`src/rtl/xosera_host_bus.sv`:
```
// rtl/xosera_host_bus.sv - host-side initiator for the Xosera 8-bit register bus
// Byte-cycle sequencer with programmable setup/strobe/hold plus a synchronised sticky interrupt flag.
module xosera_host_bus #(
  parameter int SETUP_CYC  = 2,
  parameter int STROBE_CYC = 4,
  parameter int HOLD_CYC   = 2
) (
  input  logic        clk,
  input  logic        reset_i,
  input  logic        req_valid_i,
  output logic        req_ready_o,
  input  logic        req_wr_i,
  input  logic        req_byte_i,
  input  logic        req_bytesel_i,
  input  logic [3:0]  req_reg_i,
  input  logic [15:0] req_data_i,
  output logic        rsp_valid_o,
  output logic [15:0] rsp_data_o,
  output logic        bus_cs_n_o,
  output logic        bus_rd_nwr_o,
  output logic [3:0]  bus_reg_num_o,
  output logic        bus_bytesel_o,
  output logic [7:0]  bus_data_o,
  output logic        bus_data_oe_o,
  input  logic [7:0]  bus_data_i,
  input  logic        bus_intr_i,
  output logic        intr_pending_o,
  input  logic        intr_ack_i
);

  localparam int MAX_ST = (SETUP_CYC > STROBE_CYC) ? SETUP_CYC : STROBE_CYC;
  localparam int MAX_CYC = (MAX_ST > HOLD_CYC) ? MAX_ST : HOLD_CYC;
  localparam int CW = (MAX_CYC < 1) ? 1 : $clog2(MAX_CYC + 1);
  localparam logic [CW-1:0] SETUP_LD  = CW'(SETUP_CYC - 1);
  localparam logic [CW-1:0] STROBE_LD = CW'(STROBE_CYC - 1);
  localparam logic [CW-1:0] HOLD_LD   = CW'(HOLD_CYC - 1);

  typedef enum logic [2:0] {
    ST_IDLE,
    ST_SETUP,
    ST_STROBE,
    ST_HOLD,
    ST_DONE
  } state_t;

  state_t      state, state_nx;
  logic [CW-1:0] cnt, cnt_nx;
  logic        wr_q, wr_nx;
  logic        byte_q, byte_nx;
  logic [7:0]  odd_q, odd_nx;

  logic        ready_nx;
  logic        rsp_valid_nx;
  logic [15:0] rsp_data_nx;
  logic        cs_n_nx;
  logic        rd_nwr_nx;
  logic [3:0]  reg_num_nx;
  logic        bytesel_nx;
  logic [7:0]  bdata_nx;
  logic        oe_nx;

  logic        intr_s1, intr_s2, intr_s3;
  logic        intr_edge;

  always_ff @(posedge clk or posedge reset_i) begin
    if (reset_i) begin
      state         <= ST_IDLE;
      cnt           <= '0;
      wr_q          <= 1'b0;
      byte_q        <= 1'b0;
      odd_q         <= 8'h00;
      req_ready_o   <= 1'b1;
      rsp_valid_o   <= 1'b0;
      rsp_data_o    <= 16'h0000;
      bus_cs_n_o    <= 1'b1;
      bus_rd_nwr_o  <= 1'b1;
      bus_reg_num_o <= 4'h0;
      bus_bytesel_o <= 1'b0;
      bus_data_o    <= 8'h00;
      bus_data_oe_o <= 1'b0;
    end else begin
      state         <= state_nx;
      cnt           <= cnt_nx;
      wr_q          <= wr_nx;
      byte_q        <= byte_nx;
      odd_q         <= odd_nx;
      req_ready_o   <= ready_nx;
      rsp_valid_o   <= rsp_valid_nx;
      rsp_data_o    <= rsp_data_nx;
      bus_cs_n_o    <= cs_n_nx;
      bus_rd_nwr_o  <= rd_nwr_nx;
      bus_reg_num_o <= reg_num_nx;
      bus_bytesel_o <= bytesel_nx;
      bus_data_o    <= bdata_nx;
      bus_data_oe_o <= oe_nx;
    end
  end

  // Outputs are computed one state ahead so every bus pin comes straight from a flop.
  always_comb begin
    state_nx     = state;
    cnt_nx       = cnt;
    wr_nx        = wr_q;
    byte_nx      = byte_q;
    odd_nx       = odd_q;
    ready_nx     = req_ready_o;
    rsp_valid_nx = 1'b0;
    rsp_data_nx  = rsp_data_o;
    cs_n_nx      = bus_cs_n_o;
    rd_nwr_nx    = bus_rd_nwr_o;
    reg_num_nx   = bus_reg_num_o;
    bytesel_nx   = bus_bytesel_o;
    bdata_nx     = bus_data_o;
    oe_nx        = bus_data_oe_o;

    case (state)
      ST_IDLE: begin
        ready_nx = 1'b1;
        if (req_valid_i && req_ready_o) begin
          state_nx    = ST_SETUP;
          cnt_nx      = SETUP_LD;
          wr_nx       = req_wr_i;
          byte_nx     = req_byte_i;
          odd_nx      = req_data_i[7:0];
          ready_nx    = 1'b0;
          rsp_data_nx = 16'h0000;
          cs_n_nx     = 1'b1;
          rd_nwr_nx   = ~req_wr_i;
          reg_num_nx  = req_reg_i;
          oe_nx       = req_wr_i;
          bytesel_nx  = req_byte_i ? req_bytesel_i : 1'b0;
          if (!req_wr_i)
            bdata_nx = 8'h00;
          else if (req_byte_i && req_bytesel_i)
            bdata_nx = req_data_i[7:0];
          else
            bdata_nx = req_data_i[15:8];
        end
      end
      ST_SETUP: begin
        if (cnt == '0) begin
          state_nx = ST_STROBE;
          cnt_nx   = STROBE_LD;
          cs_n_nx  = 1'b0;
        end else begin
          cnt_nx = cnt - 1'b1;
        end
      end
      ST_STROBE: begin
        if (cnt == '0) begin
          state_nx = ST_HOLD;
          cnt_nx   = HOLD_LD;
          cs_n_nx  = 1'b1;
          if (!wr_q) begin
            if (bus_bytesel_o)
              rsp_data_nx[7:0] = bus_data_i;
            else
              rsp_data_nx[15:8] = bus_data_i;
          end
        end else begin
          cnt_nx = cnt - 1'b1;
        end
      end
      ST_HOLD: begin
        if (cnt == '0) begin
          // A word always starts on the even lane, so lane 0 here means the odd byte is still owed.
          if (!byte_q && !bus_bytesel_o) begin
            state_nx   = ST_SETUP;
            cnt_nx     = SETUP_LD;
            bytesel_nx = 1'b1;
            bdata_nx   = wr_q ? odd_q : 8'h00;
          end else begin
            state_nx     = ST_DONE;
            rsp_valid_nx = 1'b1;
            oe_nx        = 1'b0;
            rd_nwr_nx    = 1'b1;
          end
        end else begin
          cnt_nx = cnt - 1'b1;
        end
      end
      ST_DONE: begin
        state_nx = ST_IDLE;
        ready_nx = 1'b1;
      end
      default: begin
        state_nx = ST_IDLE;
        ready_nx = 1'b1;
      end
    endcase
  end

  assign intr_edge = intr_s2 & ~intr_s3;

  // A fresh edge beats a simultaneous ack so no interrupt is ever lost.
  always_ff @(posedge clk or posedge reset_i) begin
    if (reset_i) begin
      intr_s1        <= 1'b0;
      intr_s2        <= 1'b0;
      intr_s3        <= 1'b0;
      intr_pending_o <= 1'b0;
    end else begin
      intr_s1 <= bus_intr_i;
      intr_s2 <= intr_s1;
      intr_s3 <= intr_s2;
      if (intr_edge)
        intr_pending_o <= 1'b1;
      else if (intr_ack_i)
        intr_pending_o <= 1'b0;
    end
  end

endmodule
```
`config.mk`:
```
export PLATFORM = ihp-sg13g2
export DESIGN_NAME = xosera_host_bus
export DESIGN_NICKNAME = d
export VERILOG_FILES = /design/src/rtl/xosera_host_bus.sv
export SDC_FILE = /design/constraint.sdc
export NUM_CORES = 1
export LEC_CHECK = 0
export BUFFER_PORTS_ARGS = -buffer_cell sg13g2_buf_1
export CAP_MARGIN = 10
export CELL_PAD_IN_SITES_DETAIL_PLACEMENT = 1
export CELL_PAD_IN_SITES_GLOBAL_PLACEMENT = 1
export CORE_ASPECT_RATIO = 0.7
export CORE_MARGIN = 20
export CORE_UTILIZATION = 45
export CTS_CLUSTER_DIAMETER = 80
export DETAILED_ROUTE_END_ITERATION = 16
export PLACE_DENSITY = 0.85
export REMOVE_ABC_BUFFERS = 1
export SLEW_MARGIN = 20
export SYNTH_ARGS = -nofsm -noshare
export SYNTH_HDL_FRONTEND = slang
export SYNTH_SLANG_ARGS = --single-unit
```
`constraint.sdc`:
```
create_clock -name clk -period 2.5 [get_ports clk]
set_input_delay 0.625 -clock clk [delete_from_list [all_inputs] [get_ports clk]]
set_output_delay 0.625 -clock clk [all_outputs]
set_load 0.1 [all_outputs]
```
==> results of run 1 <==
[where the power goes]
| group | internal, W | total (W) | switching [W] |
|---|---|---|---|
| Combinational | 0.000476 | 0.00158 | 0.00111 |
| Clock | 0.000135 | 0.000312 | 0.000177 |
| Sequential | 0.00162 | 0.00174 | 0.000126 |
| Total | 0.00223 | 0.00364 | 0.00141 |
[sequential cells by signal (all words and copies together) (netlist names), 3 cells and up]
name	flops
rsp_data_o	16
bus_data_o	8
odd_q	8
bus_reg_num_o	4
cnt	3
state	3
[cell usage in the layout (no fill, tap or decap), drive strengths merged]
master,n
a21oi,16
and3,9
o21ai,16
nor4,1
a21o,1
nor2,6
mux2,39
or3,1
dfrbpq,54
buf,99
a22oi,1
or4,1
nand2b,2
nor2b,4
nor3,5
a221oi,1
nand2,8
nand4,8
nand3b,1
nand3,3
xor2,1
or2,2
inv,14
and2,12
[worst register-to-register path, stage by stage (launching register included)]
cell      delay [ns]
dfrbpq_1        0.23
buf_1           0.17
nor2b_2         0.13
nand3_1         0.13
a22oi_1         0.42
mux2_1          0.25
[through the flow]
step | utilization, % | worst slack, ns | instance area (um^2) | std cells
2_1_floorplan | - | 0.509 | 4420 | 204
3_3_place_gp | 53.5 | 0.726 | 5070 | 294
3_5_place_dp | 53.5 | 0.686 | 5070 | 294
4_1_cts | 55.0 | 0.936 | 5220 | 305
5_1_grt | 55.0 | 0.865 | 5220 | 305
6_report | 55.0 | 0.937 | 5220 | 305
[metal layers]
metal	vias to the layer above	GRT usage [%]	wire length [um]
Metal1	982	-	-
Metal2	823	16.5	5200
Metal3	8	9.86	3850
Metal4	0	0	67
Metal5	-	0	0
[cell families (layout without fill, tap and decap cells)]
family / after synthesis / in the layout / synth area share, %
AOI/OAI and AO/OA: 35 / 35 / 7.47
xor gates and xnor gates: 1 / 1 / 0.319
buffers and inverters: 24 / 113 / 4.19
DFF: 54 / 54 / 58.2
muxes: 39 / 39 / 15.7
and+or+nand+nor: 63 / 63 / 14.1
[final timing paths]
path,endpoint,slack (ns),depth (start not counted)
min in group asynchronous,odd_q[6],0.75,2
min reg2reg,intr_s2,0.21,0
max,rsp_data_o[5],0.94,5
max in group asynchronous,rsp_data_o[14],1.19,4
max reg2reg,rsp_data_o[5],1.05,5
min,intr_s2,0.21,0
[area by class of cell]
cell class	instances	share of cell area [%]
inverters	12	1.25
repair buffers	90	12.6
flip-flops and latches	54	50.7
clock buffers	9	2.50
clock inverters	2	0.209
multi-input cells	138	32.7
==> out/results.ini, run 1 <==
[sta]
fin_hold_ws_ns = 0.206
final-setup-viol-count = 0
max_freq_ghz = 0.640
final.min_clock_period_ns = 1.56
rsz0062_at_grt = false
finalMaxSlewViolations = 0
worst_pin_slew_ns = 0.501
fin_tns_setup_ns = 0
finalCritPeriodShare_pct = 62.5
max-slew-margin-rel_pct = 80.0
skew_ns = 0.00833
hold_viol_final = 0
drv_fanout = 0

[synth]
yosysSeqAreaShare_pct = 58.2
synth-main-ff-cell = dfrbpq_1
synthTopCellsByArea = dfrbpq_1 (58%), mux2_1 (15%), o21ai_1 (3.2%)
yosysWarnings = 1
syn_inst = 216
synth.most_common_cell = dfrbpq_1
synth.ff_latch_count = 54
yosysTopAreaCell = dfrbpq_1
synth_area_um2 = 4540
synth_common_cells = dfrbpq_1 (54), mux2_1 (37), o21ai_1 (16)
synth_cell_types = 32
syn_avg_cell_area_um2 = 21.0
yosysTopAreaCellShare_pct = 58.2

[layout]
seqCellArea_um2 = 2650
final_nets = 341
multi_input_area_um2 = 1710
fill_cells = 617
n_antenna_cell = 0
drive_gt1_share_pct = 7.21
area_growth_pct = 14.8

[floorplanning]
ios = 71
start_util_pct = 47.9
taps = 0
dieHeight_um = 124
core_area_um2 = 9490
dieWidth_um = 160
die_area_um2 = 19900
floorplan.rows = 21

[clocking]
cts_buffers = 9
post-cts-setup-buffer-count = 0
clk_path_buf_depth = 2
cts_root_buf = buf_4
cts_resized = 0
cts_tree = built
clk_pin_slew_ns = 0.05
hold_buffers = 0
htreeDepth = 3
insertion_delay_ns = 0.24
cts.sinks = 54

[grt]
grt_pass1_wl_um = 14200
grt_pass1_vias = 2034
grt_use_total_pct = 6.39
overflow = 0
grt_max_degree = 9
antenna_found_initial = 0

[power]
power.leakage_nw = 265
p_total_w = 0.00364
ir_worst_vdd_uv = 4420
powerDensity_nw_per_um2 = 697

[detailed_routing]
vias = 1813
drc = 0
routed_wl_um = 9120
drt_pass1_iterations = 4
drt_iter0_markers = 57
ant_nets = 0
via_per_inst = 5.94
avgRoutedWirePerCell_um = 29.9

[critical_path]
cp.arrival_ns = 1.68
crit_fanout = 8
cp.required_ns = 2.62
critPathSlowestCell = a22oi_1
max_stage_delay_ns = 0.42
path_class = in -> reg
cp_top_family = compound AO/OA/AOI/OAI gates
cp_cell_sequence = buf_1 -> nor2b_1 -> nand3_1 -> a22oi_1 -> mux2_1
cp-start-kind = input pin
cp-end-kind = register
critPathLaunch = req_valid_i
cp_num_buf_inv = 1
timing.rr.start = state[2]

[status]
status = finished, final reports clean

[min_path]
min_from = intr_s1
hp-class = reg -> reg

[placed_design]
gp_congestion = 0.517
hpwl_um = 7450
portBuffers = 70

[flow_run]
drv_cap = 0

Note: power is estimated with default switching activity, not from simulation.
==> inputs of run 2 (changes only) <==
--- a/config.mk
+++ b/config.mk
@@ -11,10 +11,10 @@
 export CELL_PAD_IN_SITES_GLOBAL_PLACEMENT = 1
 export CORE_ASPECT_RATIO = 0.7
 export CORE_MARGIN = 20
-export CORE_UTILIZATION = 45
+export CORE_UTILIZATION = 39
 export CTS_CLUSTER_DIAMETER = 80
 export DETAILED_ROUTE_END_ITERATION = 16
-export PLACE_DENSITY = 0.85
+export PLACE_DENSITY = 0.78
 export REMOVE_ABC_BUFFERS = 1
 export SLEW_MARGIN = 20
 export SYNTH_ARGS = -nofsm -noshare
==> constraint.sdc (replaced) <==
create_clock -name clk -period 1.4 [get_ports clk]
set_input_delay 0.35 -clock clk [delete_from_list [all_inputs] [get_ports clk]]
set_output_delay 0.35 -clock clk [all_outputs]
set_load 0.1 [all_outputs]
==> out/results.ini, run 2 (synthesis gave the netlist of run 1 again) <==
[layout]
final_cell_area_um2 = 5280
largest_reg_flops = 16
final_nets = 348
n_antenna_cell = 0
largest_register = rsp_data_o
fill_cells = 744
reg_top3 = rsp_data_o (16), bus_data_o (8), odd_q (8)
final_cell_mix = buf_1 (89), dfrbpq_1 (54), mux2_1 (37)
layout_commonest_cell = buf_1
area_growth_pct = 16.3
drive_gt1_share_pct = 8.97

[status]
status = finished, final reports clean

[placed_design]
hpwl_um = 7560
dp_slack_ns = 0.0871
portBuffers = 70
gp_congestion = 0.522
placed_area_um2 = 5140

[power]
ir_worst_vdd_uv = 17200
clkPwrFrac_pct = 8.6
power.leakage_nw = 367
p_int_w = 0.00401
powerDensity_nw_per_um2 = 1240
seqPwrFrac_pct = 47.8
swShare_pct = 38.6
p_total_w = 0.00654
p_comb_share_pct = 43.6
switchingPower_w = 0.00253

[sta]
skew_ns = 0.00542
finalMaxSlewViolations = 0
finalCritPeriodShare_pct = 85.7
max_freq_ghz = 0.834
final.min_clock_period_ns = 1.20
final-setup-viol-count = 0
max-slew-margin-rel_pct = 82.4
drv_fanout = 0
worst_pin_slew_ns = 0.442
rsz0062_at_grt = false
hold_viol_final = 0
setup_slack_ns = 0.200

[clocking]
htreeDepth = 3
cts_resized = 0
cts_buffers = 9
clk_path_buf_depth = 2
cts_tree = built
insertion_delay_ns = 0.24
clk_pin_slew_ns = 0.05
cts_root_buf = buf_4
cts.sinks = 54
hold_buffers = 0
post-cts-setup-buffer-count = 0

[floorplanning]
ios = 71
dieWidth_um = 169
taps = 0
floorplan.rows = 23
dieHeight_um = 130
core_area_um2 = 11200
die_area_um2 = 22000
start_util_pct = 40.6

[flow_run]
drv_cap = 0

[detailed_routing]
via_per_inst = 6.05
drt_pass1_iterations = 4
routed_wl_um = 9200
drc = 0
ant_nets = 0
drt_iter0_markers = 98
vias = 1887
avgRoutedWirePerCell_um = 29.5

[critical_path]
crit_fanout = 8
r2r_end = rsp_data_o[7]
cp-start-kind = register
cp.required_ns = 1.52
critPathLaunch = state[1]
timing.rr.start = state[1]
endpoint = rsp_data_o[7]
reg2reg_depth = 5
cp-end-kind = register
r2r_setup_slack_ns = 0.20
cp.arrival_ns = 1.32
path_class = reg -> reg

[grt]
antenna_found_initial = 0
grt_max_degree = 9
grt_use_total_pct = 5.87
overflow = 0
grt_pass1_vias = 2110
grt_pass1_wl_um = 14500

[min_path]
whs_path_depth = 1
hp-class = in -> reg

run 2: area by class of cell:
class / instances / area [um^2] / area share (%)
clock buffer: 9 / 131 / 2.47
timing repair buffer: 97 / 724 / 13.7
multi-input combinational: 138 / 1710 / 32.3
sequential: 54 / 2650 / 50.1
clock inverter: 2 / 10.9 / 0.206
inverter: 12 / 65.3 / 1.24
run 2: layer usage:
layer / global-route usage [%] / share of wire [%] / wire (um)
Metal4: 0 / 0.39 / 36
Metal3: 9.57 / 47 / 4290
Metal5: 0 / 0 / 0
Metal2: 14.4 / 53 / 4870
run 2: worst min path at each step:
stage,from,end,slack (ns)
6_report,bus_intr_i,intr_s1,0.20
3_5_place_dp,intr_s1,intr_s2,0.19
5_1_grt,bus_intr_i,intr_s1,0.18
2_1_floorplan,intr_s1,intr_s2,0.18
3_3_place_gp,intr_s1,intr_s2,0.19
4_1_cts,bus_intr_i,intr_s1,0.19
run 2: stage by stage:
step                      cells  setup TNS (ns)  hold slack [ns]  utilization (%)
after floorplan             204           -8.89            0.184                -
after global placement      301               0            0.188             46.0
after detailed placement    301               0            0.189             46.0
after CTS                   312               0            0.188             47.2
after global routing        312               0            0.177             47.2
final                       312               0            0.197             47.2
run 2: power by group through the flow:
stage	Sequential, W	Combinational [W]	Clock [W]
floorplan	0.00422	0.00118	0
detailed placement	0.00316	0.00288	0
finish	0.00313	0.00285	0.000560
CTS	0.00314	0.00288	0.000582
global placement	0.00315	0.00283	0
global route	0.00318	0.00302	0.000633
run 2: critical path, cell delays in order, from the launching register on:
cell,delay (ns)
dfrbpq_1,0.26
nor2b_2,0.20
nand3_1,0.14
a22oi_1,0.11
buf_2,0.17
mux2_1,0.20
==> inputs of run 3 (changes only) <==
--- a/config.mk
+++ b/config.mk
@@ -11,10 +11,10 @@
 export CELL_PAD_IN_SITES_GLOBAL_PLACEMENT = 1
 export CORE_ASPECT_RATIO = 0.7
 export CORE_MARGIN = 20
-export CORE_UTILIZATION = 39
+export CORE_UTILIZATION = 32
 export CTS_CLUSTER_DIAMETER = 80
 export DETAILED_ROUTE_END_ITERATION = 16
-export PLACE_DENSITY = 0.78
+export PLACE_DENSITY = 0.66
 export REMOVE_ABC_BUFFERS = 1
 export SLEW_MARGIN = 20
 export SYNTH_ARGS = -nofsm -noshare
==> constraint.sdc (replaced) <==
create_clock -name clk -period 1.4 [get_ports clk]
set_input_delay 0.35 -clock clk [delete_from_list [all_inputs] [get_ports clk]]
set_output_delay 0.35 -clock clk [all_outputs]
set_load 0.01 [all_outputs]
==> out/results.ini, run 3 (synthesis gave the netlist of run 1 again) <==
[clocking]
htreeDepth = 3
cts_tree = built
post-cts-setup-buffer-count = 0
insertion_delay_ns = 0.17
hold_buffers = 0
cts_resized = 0
cts_root_buf = buf_8
clk_path_buf_depth = 2
cts.sinks = 54
cts_buffers = 9
clk_pin_slew_ns = 0.03

[sta]
rsz0062_at_grt = false
skew_ns = 0.00319
final.min_clock_period_ns = 1.18
worst_pin_slew_ns = 0.272
max-slew-margin-rel_pct = 89.2
hold_viol_final = 0
setup_slack_ns = 0.219
max_freq_ghz = 0.846
drv_fanout = 0
finalMaxSlewViolations = 0
finalCritPeriodShare_pct = 84.4
final-setup-viol-count = 0

[status]
status = finished, final reports clean

[grt]
grt_pass1_vias = 2184
antenna_found_initial = 0
grt_use_total_pct = 5.21
grt_max_degree = 9
grt_pass1_wl_um = 14800
overflow = 0

[detailed_routing]
wl_metal3_um = 4610
routed_wl_um = 9400
drc = 0
dr_wl_metal4_um = 85
drt_pass1_iterations = 4
via_per_inst = 5.90
drt_iter0_markers = 53
ant_nets = 0
wl_metal2_um = 4700
vias = 1857
avgRoutedWirePerCell_um = 29.8

[power]
power.leakage_nw = 502
p_total_w = 0.00571
ir_worst_vdd_uv = 7480
powerDensity_nw_per_um2 = 1060

[layout]
largest_register = rsp_data_o
largest_reg_flops = 16
area_growth_pct = 18.9
fill_cells = 930
final_cell_area_um2 = 5400
drive_gt1_share_pct = 8.25
n_antenna_cell = 0
final_nets = 351
reg_top3 = rsp_data_o (16), bus_data_o (8), odd_q (8)
final_cell_mix = buf_1 (94), dfrbpq_1 (54), mux2_1 (37)
layout_commonest_cell = buf_1

[placed_design]
portBuffers = 70
gp_congestion = 0.515
dp_slack_ns = 0.0125
placed_area_um2 = 5180
hpwl_um = 7710

[floorplanning]
die_area_um2 = 25500
dieWidth_um = 182
ios = 71
start_util_pct = 33.8
floorplan.rows = 25
taps = 0
core_area_um2 = 13400
dieHeight_um = 140

[critical_path]
path_class = in -> reg
cp-end-kind = register
cp.required_ns = 1.46
cp.arrival_ns = 1.24
crit_fanout = 7
cp-start-kind = input pin

[flow_run]
drv_cap = 0

[min_path]
hp-class = reg -> reg

run 3: cell count changes in the layout (fill, tap and decap cells not counted):
cell / delta
buf_1: +5
buf_2: -4
buf_4: -8
buf_8: +10
run 3: power breakdown:
part / switching, W / internal [W] / total (W)
clock: 0.000360 / 0.000477 / 0.000838
combinational: 0.000836 / 0.000907 / 0.00174
sequential: 0.000229 / 0.00290 / 0.00313
total: 0.00142 / 0.00428 / 0.00571
run 3: final cells by class:
cell class	instances	area, um^2	share of cell area, %
clock buffers	9	212	3.93
clock inverters	2	10.9	0.201
inverters	12	65.3	1.21
multi-input cells	138	1710	31.6
flip-flops and latches	54	2650	49.0
repair buffers	100	762	14.1
run 3: final timing paths:
path                            cells after the start                to  slack [ns]        start
worst min-delay path                                0           intr_s2        0.20      intr_s1
worst min register to register                      0           intr_s2        0.20      intr_s1
min in group asynchronous                           2     bus_data_oe_o        0.45      reset_i
worst max-delay path                                6  bus_reg_num_o[2]        0.22  req_valid_i
worst max register to register                      5  bus_reg_num_o[2]        0.22     state[0]
max in group asynchronous                           4     bus_data_o[4]        0.53      reset_i
run 3: critical path: stages:
cell and delay [ns]:
buf_1 0.06, nor2b_1 0.14, nand3_1 0.16, buf_1 0.20, buf_1 0.17, mux2_1 0.16
run 3: metrics by stage:
stage | TNS, ns | hold WS [ns] | std cells | utilization, %
final | 0 | 0.199 | 315 | 40.2
after CTS | 0 | 0.201 | 315 | 40.2
after global routing | 0 | 0.208 | 315 | 40.2
after global placement | 0 | 0.186 | 304 | 38.6
after detailed placement | 0 | 0.187 | 304 | 38.6
after floorplan | -8.81 | 0.184 | 204 | -
run 3: routing by layer:
layer   GRT usage (%)  vias to the layer above  share of wire [%]
Metal1              -                      997                  -
Metal2           11.7                      846                 50
Metal3           9.37                       14                 49
Metal4              0                        0               0.90
Metal5              0                        -                  0
